**src/rtl/ram_burst_reader.sv**
```systemverilog
// Burst read sequencer for a registered-output RAM: issues consecutive reads,
// absorbs the one-cycle read latency and streams the bytes out via a 2-entry FIFO.
module ram_burst_reader #(
  parameter int ADDR_W = 4,
  parameter int DATA_W = 8
) (
  input  logic              rd_clk,
  input  logic              rst,
  input  logic              start,
  input  logic [ADDR_W-1:0] start_addr,
  input  logic [ADDR_W:0]   burst_len,
  output logic              busy,
  output logic              done,
  output logic              ram_rd_en,
  output logic [ADDR_W-1:0] ram_rd_addr,
  input  logic [DATA_W-1:0] ram_data,
  output logic              m_valid,
  output logic [DATA_W-1:0] m_data,
  output logic              m_last,
  input  logic              m_ready
);

  localparam logic [ADDR_W:0]   CNT_ONE  = 1;
  localparam logic [ADDR_W-1:0] ADDR_ONE = 1;

  typedef enum logic [1:0] {IDLE, READ, DRAIN} state_t;

  state_t              state, state_nx;
  logic [ADDR_W:0]     len, issued, accepted;
  logic [ADDR_W-1:0]   addr;
  logic                vld_p1, last_p1;
  logic [DATA_W-1:0]   fifo_data [2];
  logic [1:0]          fifo_last;
  logic                wr_ptr, rd_ptr;
  logic [1:0]          fifo_count;
  logic [2:0]          occupancy;
  logic                pop, issue, accept_start, done_r;

  assign m_valid     = (fifo_count != 2'd0);
  assign m_data      = fifo_data[rd_ptr];
  assign m_last      = fifo_last[rd_ptr];
  assign pop         = m_valid && m_ready;
  assign busy        = (state != IDLE);
  assign done        = done_r;
  assign ram_rd_en   = issue;
  assign ram_rd_addr = addr;

  // Buffered beats plus the read still in flight, minus the one leaving now,
  // must stay below the FIFO depth for another read to be safe.
  assign occupancy    = {1'b0, fifo_count} + {2'b00, vld_p1} - {2'b00, pop};
  assign issue        = (state == READ) && (issued < len) && (occupancy < 3'd2);
  assign accept_start = (state == IDLE) && start && (burst_len != '0);

  always_comb begin
    state_nx = state;
    case (state)
      IDLE:    if (accept_start) state_nx = READ;
      READ:    if (issue && (issued == len - CNT_ONE)) state_nx = DRAIN;
      DRAIN:   if (pop && (accepted == len - CNT_ONE)) state_nx = IDLE;
      default: state_nx = IDLE;
    endcase
  end

  // Stage p0: FSM, read issue and counters
  always_ff @(posedge rd_clk or posedge rst) begin
    if (rst) begin
      state    <= IDLE;
      len      <= '0;
      issued   <= '0;
      accepted <= '0;
      addr     <= '0;
      vld_p1   <= 1'b0;
      last_p1  <= 1'b0;
      done_r   <= 1'b0;
    end else begin
      state   <= state_nx;
      vld_p1  <= issue;
      last_p1 <= issue && (issued == len - CNT_ONE);
      done_r  <= (state == DRAIN) && (state_nx == IDLE);
      if (accept_start) begin
        len      <= burst_len;
        addr     <= start_addr;
        issued   <= '0;
        accepted <= '0;
      end else begin
        if (issue) begin
          addr   <= addr + ADDR_ONE;
          issued <= issued + CNT_ONE;
        end
        if (pop) accepted <= accepted + CNT_ONE;
      end
    end
  end

  // Stage p1: RAM return captured into the output FIFO with its last tag
  always_ff @(posedge rd_clk or posedge rst) begin
    if (rst) begin
      wr_ptr       <= 1'b0;
      rd_ptr       <= 1'b0;
      fifo_count   <= 2'd0;
      fifo_last    <= 2'b00;
      fifo_data[0] <= '0;
      fifo_data[1] <= '0;
    end else begin
      if (vld_p1) begin
        fifo_data[wr_ptr] <= ram_data;
        fifo_last[wr_ptr] <= last_p1;
        wr_ptr            <= ~wr_ptr;
      end
      if (pop) rd_ptr <= ~rd_ptr;
      case ({vld_p1, pop})
        2'b10:   fifo_count <= fifo_count + 2'd1;
        2'b01:   fifo_count <= fifo_count - 2'd1;
        default: fifo_count <= fifo_count;
      endcase
    end
  end

endmodule

```
**config.mk**
```make
export PLATFORM = asap7
export DESIGN_NAME = ram_burst_reader
export DESIGN_NICKNAME = d
export VERILOG_FILES = /design/src/rtl/ram_burst_reader.sv
export SDC_FILE = /design/constraint.sdc
export NUM_CORES = 1
export LEC_CHECK = 0
export ABC_AREA = 1
export BUFFER_PORTS_ARGS = -buffer_cell BUFx4_ASAP7_75t_R
export CORE_MARGIN = 2
export CORE_UTILIZATION = 35
export CORNER = BC
export DETAILED_ROUTE_END_ITERATION = 6
export SYNTH_ARGS = -nofsm -noshare
export SYNTH_HDL_FRONTEND = slang
export SYNTH_SLANG_ARGS = --single-unit
export TNS_END_PERCENT = 50
```
**constraint.sdc**
```tcl
# times in ps, capacitances in fF
create_clock -name rd_clk -period 350 [get_ports rd_clk]
set_input_delay 17.5 -clock rd_clk [delete_from_list [all_inputs] [get_ports rd_clk]]
set_output_delay 17.5 -clock rd_clk [all_outputs]
set_load 2 [all_outputs]
```
After elaboration in Yosys (flattened, before gate mapping)
Cells that the tools add are included.
Widths: inputs -> output; s select.
{"block": "classes", "addsub": 8, "order_cmp": 8, "n_eq_ne": 6, "n_mux": 22, "bitwise_logic": 4, "reduce_logical": 18}
{"op": "$mux 8", "n": 4}
{"op": "$mux 5", "n": 4}
{"op": "$bwmux 16", "n": 1}
{"op": "$add 5x1->5 const B", "n": 2}
{"op": "$eq 5x5->1", "n": 2}
{"op": "$logic_and 1x1->1", "n": 10}
{"op": "$reduce_bool 2->1", "n": 5}
{"op": "$demux 8 s1", "n": 1}
{"op": "$mux 4", "n": 2}
{"op": "$mux 2", "n": 3}
{"op": "$pmux 2 s3", "n": 1}
{"op": "$lt 5x5->1", "n": 1}
{"op": "$reduce_bool 5->1", "n": 1}
{"op": "$sub 5x1->5 const B", "n": 1}
{"op": "$add 4x1->4 const B", "n": 1}
{"op": "$eq 2x1->1 const B", "n": 2}
{"op": "$eq 2x2->1 const B", "n": 2}
{"op": "$ge 2x2->1 const B", "n": 2}
{"op": "$logic_not 2->1", "n": 2}
{"op": "$lt 1x2->1 const B", "n": 2}
{"op": "$not 1->2", "n": 2}
{"op": "$pmux 2 s2", "n": 1}
{"op": "$add 2x1->3", "n": 1}
{"op": "$lt 3x2->1 const B", "n": 1}
{"op": "other kinds (9)", "n": 12}
{"block": "word_totals", "ff_bits": 46, "in_bits": 21, "out_inout_bits": 17, "wordCells": 80}

Longest topological paths before layout
Gate-level depths: netlist of the first run.
{"block": "depth", "word_depth": 10, "ltp_mapped": 10, "depth_no_buf": 9}

Least setup slack after synthesis of the first run
OpenSTA, ideal clock, no wires.
{"block": "synth_path", "kind": "flip-flop to flip-flop", "from": "register issued[4]", "to": "register issued[0]", "setup_time_ps": 14.8, "t_arrival_ps": 183.0, "t_required_ps": 335.2, "setup_slack_ps": 152.2, "stages_incl_launch_ff": 9, "path_buffers": 0, "synth_period_minus_slack_ps": 197.8, "cell_sequence": "DFFASRHQNx1 -> INVx1 -> AOI22x1 -> NAND2x1 -> NOR2x1 -> OAI21x1 -> INVx2 -> NAND2x1 -> AND3x2"}
{"block": "synth_via", "elab_chain_len": 4}
{"item": "from (decl)", "line_no": "29", "text": "logic [ADDR_W:0] len, issued, accepted;"}
{"item": "from (signal assigned)", "line_no": "88", "text": "issued <= issued + CNT_ONE;"}
{"item": "$lt 5x5->1", "line_no": "51", "text": "assign issue = (state == READ) && (issued < len) && (occupancy < 3'd2);"}
{"item": "$logic_and 1x1->1 (2 in a row)", "line_no": "51"}
{"item": "via ram_rd_en", "line_no": "14", "text": "output logic ram_rd_en,"}
{"item": "$reduce_bool 2->1 (no source line)"}
The timed path passes the listed nets, and every way through them passes these cells.
A chain may end at the register's enable or synchronous reset.

Final worst setup path of the first run
{"block": "layout_path", "from": "register len[0]", "to": "output ram_rd_en"}
{"block": "layout_via", "elab_chain_len": 3}
{"item": "from (decl)", "line_no": "29"}
{"item": "from (signal assigned)", "line_no": "81", "text": "len <= burst_len;"}
{"item": "$lt 5x5->1", "line_no": "51"}
{"item": "$logic_and 1x1->1 (2 in a row)", "line_no": "51"}
{"item": "to (decl)", "line_no": "14"}
No other way between the ends.

==> results.json, run 1 <==
{
  "crit_top_cell": "INVx2",
  "hp-class": "in -> reg",
  "p_comb_share_pct": 36.9,
  "power.switching_mw": 0.174,
  "worstPathCellList": "INVx2, NAND2x1, AO21x1, NOR2x1, OAI21x1, INVx2, BUFx4",
  "status": "finished, final reports clean",
  "report.final.slew_viol_count": 0,
  "die_w_um": 15.0,
  "slew_headroom_pct": 49.4,
  "syn_avg_cell_area_um2": 0.138,
  "route.m4.wl_um": 43,
  "p_leak_nw": 29.1,
  "num_rows": 40,
  "clk_pin_slew_ps": 22,
  "dp_hpwl_um": 579,
  "grt_pass1_wl_um": 1250,
  "drtPass1Iterations": 2,
  "vias": 2743,
  "vias_per_cell": 5.76,
  "final-setup-viol-count": 0,
  "syn2layout_area_growth_pct": 20.1,
  "grt_pass1_vias": 2616,
  "cp_data_arrival_time_ps": 244,
  "syn_area_um2": 42.4,
  "cts_hold_buf": 13,
  "ir_drop_mv": 3.29,
  "powerDensity_nw_per_um2": 9890,
  "worstMarginPinSlew_ps": 162,
  "grt_max_degree": 26,
  "ant_nets": 0,
  "power.internal_mw": 0.329,
  "cts_setup_buffers": 0,
  "htreeDepth": 2,
  "swShare_pct": 34.7,
  "p_seq_share_pct": 37.6,
  "clock_power_share_pct": 25.4,
  "clock_latency_ps": 44,
  "worst_slack_ps": 88.9,
  "clock_path_buffers": 2,
  "pre_cts_ws_ps": 130,
  "initial_core_util_pct": 36.0,
  "netlist_instances": 306,
  "setup_tns_ps": 0,
  "drt_iter0_drc": 49,
  "grt_usage_pct": 4.20,
  "max_stage_delay_ps": 78,
  "multi_input_area_um2": 21.3,
  "postSynth.asyncResetShare_pct": 100,
  "die_area_um2": 225,
  "worstSetupStartpointType": "flop",
  "regArea_um2": 17.4,
  "synth.distinct_cells": 25,
  "wire_per_inst_um": 1.59,
  "rsz0062_at_grt": "false",
  "io_buffers": 37,
  "wl_m3_um": 377,
  "max_freq_mhz": 3830,
  "gr-total-overflow": 0,
  "topRoutingLayerUsed": "M5",
  "drc": 0,
  "die_h_um": 15.0,
  "yosysWarnings": 1,
  "layout_min_cycle_time_ps": 261,
  "gp_congestion": 0.533,
  "layout.nets": 416,
  "coreArea_um2": 118,
  "path_max_fanout": 9,
  "drive_gt1_share_pct": 31.1,
  "num-fill-cells": 637,
  "wirelength_um": 759,
  "synth-seq-area-share_pct": 41.2,
  "wl_m2_um": 308,
  "cts_tree": "built",
  "cts_made_buffers": 5,
  "setup.worst_path.end_class": "output port",
  "fin_crit_sh_pct": 74.6,
  "cp_data_required_time_ps": 333,
  "io_pins": 38,
  "finClkSkew_ps": 3.17,
  "root_buffer": "BUFx4",
  "path_class": "reg -> out",
  "maxCapViolCount": 0,
  "cts_resized": 0,
  "critical_path.slowest_cell": "DFFASRHQNx1",
  "synthFlopType": "DFFASRHQNx1",
  "n_antenna_cell": 0,
  "hold_viol": 0,
  "synth_seq_cells": 46,
  "cts_sinks": 46
}
## registers in the layout (all words and copies together), names as in the netlist
signal and cells:
fifo_data 16, accepted 5, issued 5, len 5
ram_rd_addr 4, fifo_count 2, fifo_last 2, state 2
done 1, last_p1 1, rd_ptr 1, vld_p1 1
wr_ptr 1
## synth_stat cells (4+ instances only)
master / number / area [um2]
AND2x2: 13 / 1.14
AND3x1: 13 / 1.14
AO21x1: 24 / 2.10
AOI21x1: 7 / 0.816
BUFx2: 8 / 0.583
DFFASRHQNx1: 46 / 17.4
INVx1: 35 / 1.53
INVx2: 7 / 0.408
NAND2x1: 40 / 3.50
NAND2x2: 4 / 0.583
NAND3x1: 7 / 1.12
NOR2x1: 26 / 2.27
NOR3x1: 5 / 0.802
OA21x2: 20 / 2.04
OAI21x1: 22 / 2.57
XOR2x2: 14 / 2.25
## critical path, delay by kind of cell, from the launching register on
family / cells / cell delay [ps]
buffers and inverters: 3 / 60
and+or+nand+nor: 2 / 19
DFF: 1 / 78
AOI/OAI and AO/OA: 2 / 40
## final cells by class
cell class | count | share of cell area, %
multi-input cells | 202 | 41.9
flip-flops and latches | 46 | 34.3
repair buffers | 52 | 9.62
well taps | 80 | 4.58
tie cells | 46 | 3.95
inverters | 42 | 3.81
clock buffers | 6 | 1.46
clock inverters | 2 | 0.372
## cell families after synthesis
group,count (synthesis),synth area share (%)
AND/OR/NAND/NOR,110,25.5
XOR/XNOR,17,6.43
other,1,0.103
AO/OA/AOI/OAI,75,18.4
flip-flops,46,41.2
buffers and inverters,57,8.36
## final timing paths
check / from / to / slack (ps) / cells past startpoint
min in group asynchronous: rst / fifo_data[8] / 15 / 2
worst max-delay path: len[0] / ram_rd_en / 89 / 7
worst max register to register: len[0] / ram_rd_addr[0] / 129 / 8
max in group asynchronous: rst / accepted[4] / 255 / 3
worst min register to register: ram_rd_addr[2] / ram_rd_addr[2] / 39 / 1
worst min-delay path: start_addr[0] / ram_rd_addr[0] / 1 / 4
## per-layer routing
metal / vias up / global-route usage, %
M1: 1094 / -
M3: 95 / 8.55
M7: - / 0
M6: 0 / 0
M5: 0 / 1.43
M4: 27 / 1.55
M2: 1527 / 8.89
## stage by stage
stage / power, mW / hold slack (ps) / utilization (%) / cell area [um2] / instances
final: 0.503 / 1.12 / 43.2 / 50.9 / 476
after global routing: 0.522 / 0.300 / 43.2 / 50.9 / 476
after CTS: 0.510 / 0.664 / 43.2 / 50.9 / 476
after detailed placement: 0.379 / 38.0 / 41.6 / 49.0 / 455
after global placement: 0.378 / 38.2 / 41.6 / 49.0 / 455
after floorplan: 0.321 / 20.4 / - / 44.3 / 351
## placed cells by master (no fill, tap or decap), types with 3 or more instances in the layout
cell type    instances
AND3x1              13
NOR3x1               5
XOR2x2              14
OA21x2              20
BUFx2               13
AOI21x1              7
NAND3x1              7
BUFx4               42
NAND2x1             40
NOR2x1              26
NAND2x2              4
XNOR2x2              3
AO21x1              24
AND2x2              13
INVx1               35
TIEHIx1             46
DFFASRHQNx1         46
OAI21x1             22
INVx2                7
## power by group through the flow
stage	clock network [mW]	logic (mW)	registers (mW)
after global routing	0.136	0.194	0.191
after floorplan	0	0.145	0.176
after detailed placement	0	0.185	0.194
after CTS	0.132	0.188	0.190
after global placement	0	0.184	0.194
final	0.128	0.186	0.189
Note: power is estimated with default switching activity, not from simulation.
==> inputs of run 2 (changes only) <==
==> constraint.sdc (replaced) <==
# times in ps, capacitances in fF
create_clock -name rd_clk -period 240 [get_ports rd_clk]
set_input_delay 12 -clock rd_clk [delete_from_list [all_inputs] [get_ports rd_clk]]
set_output_delay 12 -clock rd_clk [all_outputs]
set_load 2 [all_outputs]
==> run 2 against run 1 <==
Clock-buffer cell count stayed put. Register-to-register slack got worse by 90 ps. Worst hold slack got worse by 0.058 ps. Routed wire length increased by 3.4%. Critical path depth is 1 lower. Critical path type unchanged. Largest cell class unchanged.
==> results.json, run 2 (synthesis gave the netlist of run 1 again) <==
{
  "gp_congestion": 0.565,
  "multi_input_area_um2": 21.3,
  "critPathTopFamily": "flip-flops",
  "rr_worst_depth": 8,
  "cp_data_arrival_time_ps": 212,
  "largest_register": "fifo_data",
  "num-fill-cells": 640,
  "dp_hpwl_um": 604,
  "drc": 0,
  "final-setup-viol-count": 0,
  "cts_made_buffers": 5,
  "wirelength_um": 785,
  "io_buffers": 37,
  "vias_per_cell": 5.70,
  "path_buf_inv": 2,
  "hp-class": "in -> async",
  "finalNonFillerCells": 516,
  "fin_crit_sh_pct": 93.2,
  "layout_min_cycle_time_ps": 224,
  "final_cell_mix": "DFFASRHQNx1 (46), TIEHIx1 (46), BUFx4 (42)",
  "setup.worst_path.end_class": "output port",
  "worst_slack_ps": 16.4,
  "drive_gt1_share_pct": 37.4,
  "worstMarginPinSlew_ps": 122,
  "grt_pass1_vias": 2798,
  "drtPass1Iterations": 3,
  "report.final.slew_viol_count": 0,
  "grt_pass1_wl_um": 1300,
  "regArea_um2": 17.4,
  "syn2layout_area_growth_pct": 27.5,
  "max_stage_delay_ps": 61,
  "clk_pin_slew_ps": 20,
  "worstPathCellList": "AOI22x1, NAND2x1, NOR2x1, OAI21x1, INVx2, BUFx4",
  "path_class": "reg -> out",
  "cp.depth": 6,
  "die_area_um2": 225,
  "max_freq_mhz": 4470,
  "cts_tree": "built",
  "die_h_um": 15.0,
  "cts_sinks": 46,
  "layout.nets": 456,
  "n_antenna_cell": 0,
  "clock_path_buffers": 2,
  "coreArea_um2": 118,
  "powerDensity_nw_per_um2": 13200,
  "total_power_mw": 0.711,
  "hold_ws_ps": 1.06,
  "root_buffer": "BUFx4",
  "die_w_um": 15.0,
  "gr-total-overflow": 0,
  "slew_headroom_pct": 61.8,
  "num_rows": 40,
  "placedCellCount": 466,
  "hold_viol": 0,
  "clock_latency_ps": 44,
  "vias": 2940,
  "initial_core_util_pct": 36.0,
  "status": "finished, final reports clean",
  "p_leak_nw": 32.5,
  "ir_drop_mv": 5.67,
  "setup_tns_ps": 0,
  "cp_data_required_time_ps": 228,
  "worstSetupStartpointType": "flop",
  "pre_cts_ws_ps": 29.3,
  "grt_max_degree": 34,
  "path_max_fanout": 5,
  "htreeDepth": 2,
  "ant_nets": 0,
  "io_pins": 38,
  "final_area_um2": 54.0,
  "finClkSkew_ps": 2.78,
  "placed_area_um2": 50.0,
  "maxCapViolCount": 0,
  "critical_path.slowest_cell": "DFFASRHQNx1",
  "grt_usage_pct": 4.36,
  "rsz0062_at_grt": "false",
  "drt_iter0_drc": 58,
  "largest_reg_flops": 16,
  "fin_util_pct": 45.8,
  "wire_per_inst_um": 1.52
}
[run 2: cell count changes in the layout (fill, tap and decap cells not counted), sizes merged]
cell  change
BUF      +40
[run 2: layout make-up]
class | count | area share, %
Inverter | 42 | 3.59
Tie cell | 46 | 3.73
Multi-Input combinational cell | 202 | 39.5
Sequential cell | 46 | 32.3
Clock inverter | 2 | 0.297
Clock buffer | 6 | 1.08
Timing Repair Buffer | 92 | 15.2
Tap cell | 80 | 4.32
[run 2: tightest hold or removal path, cell delays in order]
cell and delay [ps]:
BUFx2 10, BUFx4 17, INVx1 34
[run 2: power by group]
part           internal (mW)  switching, mW  leakage [nW]
clock network         0.0604         0.0962         0.538
registers              0.230         0.0331          5.03
logic                  0.169          0.122          27.0
total                  0.460          0.251          32.5
[run 2: timing repair]
action	4_1_cts	5_1_grt
endpoints found under the setup margin	1	1
endpoints found under the hold margin	38	0
hold buffers	31	0
gates resized for setup	0	0
setup buffers	4	7
[run 2: final timing paths]
path,slack (ps),start,end
worst max-delay path,16,len[4],ram_rd_en
max in group asynchronous,176,rst,accepted[3]
min in group rd_clk,7,ram_data[6],fifo_data[6]
worst min-delay path,1,rst,fifo_data[8]
worst min register to register,38,last_p1,fifo_last[1]
worst max register to register,39,len[4],issued[0]
[run 2: per-layer routing]
layer  global-route usage [%]  vias to the layer above  routed length (um)
M7                          0                        -                   0
M6                          0                        0                   0
M5                       1.43                        0                  28
M4                       1.60                       27                  52
M3                       9.11                      106                 393
M2                       9.04                     1633                 311
M1                          -                     1174                   -
==> inputs of run 3 (changes only) <==
--- a/config.mk
+++ b/config.mk
@@ -5,7 +5,6 @@
 export SDC_FILE = /design/constraint.sdc
 export NUM_CORES = 1
 export LEC_CHECK = 0
-export ABC_AREA = 1
 export BUFFER_PORTS_ARGS = -buffer_cell BUFx4_ASAP7_75t_R
 export CORE_MARGIN = 2
 export CORE_UTILIZATION = 35
==> run 3 against run 2 <==
Routed wire length is 9.6% lower. Final area is 8.0% lower. Synthesized cell count down 16%. Sequential cell count is the same. Core utilization is 0.84 points higher. Clock skew rose by 1.5 ps. Critical path depth is 2 higher. Cell count is 10% lower. Worst hold slack improved by 2.0 ps. First-iteration DRC count decreased by 24%. Critical endpoint is now state[1]. Largest cell class unchanged.
==> results.json, run 3 <==
{
  "grt_usage_pct": 4.13,
  "grt_use_m3_pct": 7.99,
  "status": "finished, final reports clean",
  "syn_area_um2": 38.2,
  "ant_nets": 0,
  "ir_drop_mv": 5.74,
  "drc": 0,
  "cp_data_arrival_time_ps": 247,
  "io_pins": 38,
  "cts_tree": "built",
  "grt_use_m4_pct": 1.29,
  "critPathTopFamily": "simple AND/OR/NAND/NOR gates",
  "largest_register": "fifo_data",
  "io_buffers": 37,
  "synthFlopType": "DFFASRHQNx1",
  "report.final.slew_viol_count": 0,
  "cp_data_required_time_ps": 269,
  "dp_hpwl_um": 510,
  "setup.worst_path.end_class": "flop",
  "postSynth.asyncResetShare_pct": 100,
  "cts_made_buffers": 5,
  "fin_util_pct": 46.7,
  "critical_path.slowest_cell": "DFFASRHQNx1",
  "die_w_um": 14.4,
  "synth_most_common_cell": "DFFASRHQNx1",
  "n_antenna_cell": 0,
  "slew_headroom_pct": 62.5,
  "path_max_fanout": 4,
  "clk_pin_slew_ps": 31,
  "wire_per_inst_um": 1.54,
  "m2_usage_pct": 9.70,
  "clock_path_buffers": 2,
  "finClkSkew_ps": 4.28,
  "worstPathCellList": "BUFx3, BUFx3, AND3x4, XNOR2x1, AND3x1, AO21x1, AND4x1, OR2x6",
  "powerDensity_nw_per_um2": 15100,
  "hp-class": "in -> async",
  "setup_tns_ps": 0,
  "fin_crit_sh_pct": 91.2,
  "layout_min_cycle_time_ps": 219,
  "syn_avg_cell_area_um2": 0.148,
  "yosys.area.top_type": "DFFASRHQNx1",
  "placedCellCount": 413,
  "worstSetupStartpointType": "flop",
  "drtPass1Iterations": 3,
  "synth-seq-area-share_pct": 45.7,
  "rsz0062_at_grt": "false",
  "htreeDepth": 2,
  "root_buffer": "BUFx2",
  "path_class": "reg -> reg",
  "clock_latency_ps": 41,
  "drt_iter0_drc": 44,
  "vias": 2670,
  "num_rows": 38,
  "yosysWarnings": 1,
  "layout.nets": 406,
  "finalNonFillerCells": 462,
  "final-setup-viol-count": 0,
  "die_area_um2": 209,
  "gr-total-overflow": 0,
  "synth.area.top_cells": "DFFASRHQNx1 (46%), NAND2x1 (8.9%), OA21x2 (8.8%)",
  "die_h_um": 14.4,
  "wirelength_um": 710,
  "hold_viol": 0,
  "initial_core_util_pct": 35.9,
  "grt_pass1_wl_um": 1160,
  "drive_gt1_share_pct": 44.3,
  "hold_ws_ps": 3.10,
  "netlist_instances": 258,
  "cts_sinks": 46,
  "synth_common_cells": "DFFASRHQNx1 (46), NAND2x1 (39), OA21x2 (33)",
  "synth_top_area_share_pct": 45.7,
  "busiest_layer": "M2",
  "vias_per_cell": 5.78,
  "path_buf_inv": 2,
  "total_power_mw": 0.748,
  "num-fill-cells": 544,
  "coreArea_um2": 106,
  "synth_seq_cells": 46,
  "final_cell_mix": "DFFASRHQNx1 (46), TIEHIx1 (46), NAND2x1 (39)",
  "largest_reg_flops": 16,
  "syn2layout_area_growth_pct": 30.0,
  "maxCapViolCount": 0,
  "max_freq_mhz": 4570,
  "p_leak_nw": 29.1,
  "max_stage_delay_ps": 52,
  "grt_max_degree": 47,
  "gp_congestion": 0.509,
  "synth.distinct_cells": 39,
  "grt_pass1_vias": 2384,
  "worstMarginPinSlew_ps": 120,
  "crit_top_cell": "BUFx3"
}
run 3: path summary, 6_finish.rpt:
path	to	depth (start not counted)	startpoint	slack, ps
hold / removal	fifo_data[0]	3	rst	3
min in group rd_clk	accepted[1]	4	m_ready	7
hold reg to reg	issued[4]	1	issued[4]	48
max in group asynchronous	fifo_data[10]	3	rst	209
setup / recovery	state[1]	8	len[1]	21
setup reg to reg	state[1]	8	len[1]	21
run 3: final cells by class:
| cell class | instances | area (um2) | area share [%] |
|---|---|---|---|
| inverters | 32 | 1.47 | 2.97 |
| well taps | 76 | 2.22 | 4.46 |
| clock buffers | 8 | 0.846 | 1.70 |
| multi-input cells | 167 | 18.0 | 36.2 |
| repair buffers | 87 | 7.68 | 15.5 |
| flip-flops and latches | 46 | 17.4 | 35.1 |
| tie cells | 46 | 2.01 | 4.05 |
run 3: tightest hold or removal path: cells and delay by family:
family,cells,cell delay [ps]
buffers and inverters,3,62
run 3: per-stage QoR:
stage	setup WS, ps	cell area [um2]
global placement	24.7	45.7
CTS	1.50	48.7
floorplan	40.5	40.2
global route	13.2	49.7
finish	21.2	49.7
detailed placement	21.5	45.7
run 3: timing repair:
action                                  in CTS  in global routing
gates cloned                                 0                  0
pin swaps                                    0                  1
hold buffers                                29                  3
hold endpoints to repair                    24                  3
setup buffers                                1                  8
endpoints found under the setup margin       1                  1
gates resized for setup                      0                  0
run 3: power breakdown:
part	leakage, nW	internal, mW	total [mW]	switching, mW
clock network	0.641	0.0808	0.173	0.0925
logic	23.5	0.201	0.321	0.120
registers	4.93	0.225	0.254	0.0292
total	29.1	0.506	0.748	0.242
run 3: logic make-up after synthesis:
group,count (synthesis),synth area share [%]
simple gates,83,20.6
compound gates,64,18.0
flops,46,45.7
buf+inv,44,7.10
xor+xnor,20,8.51
other cells,1,0.115
run 3: per-layer routing:
metal  part of all wire (%)  routed length, um
M5                      3.2                 23
M6                        0                  0
M4                      7.2                 51
M2                       41                292
M7                        0                  0
M3                       48                343
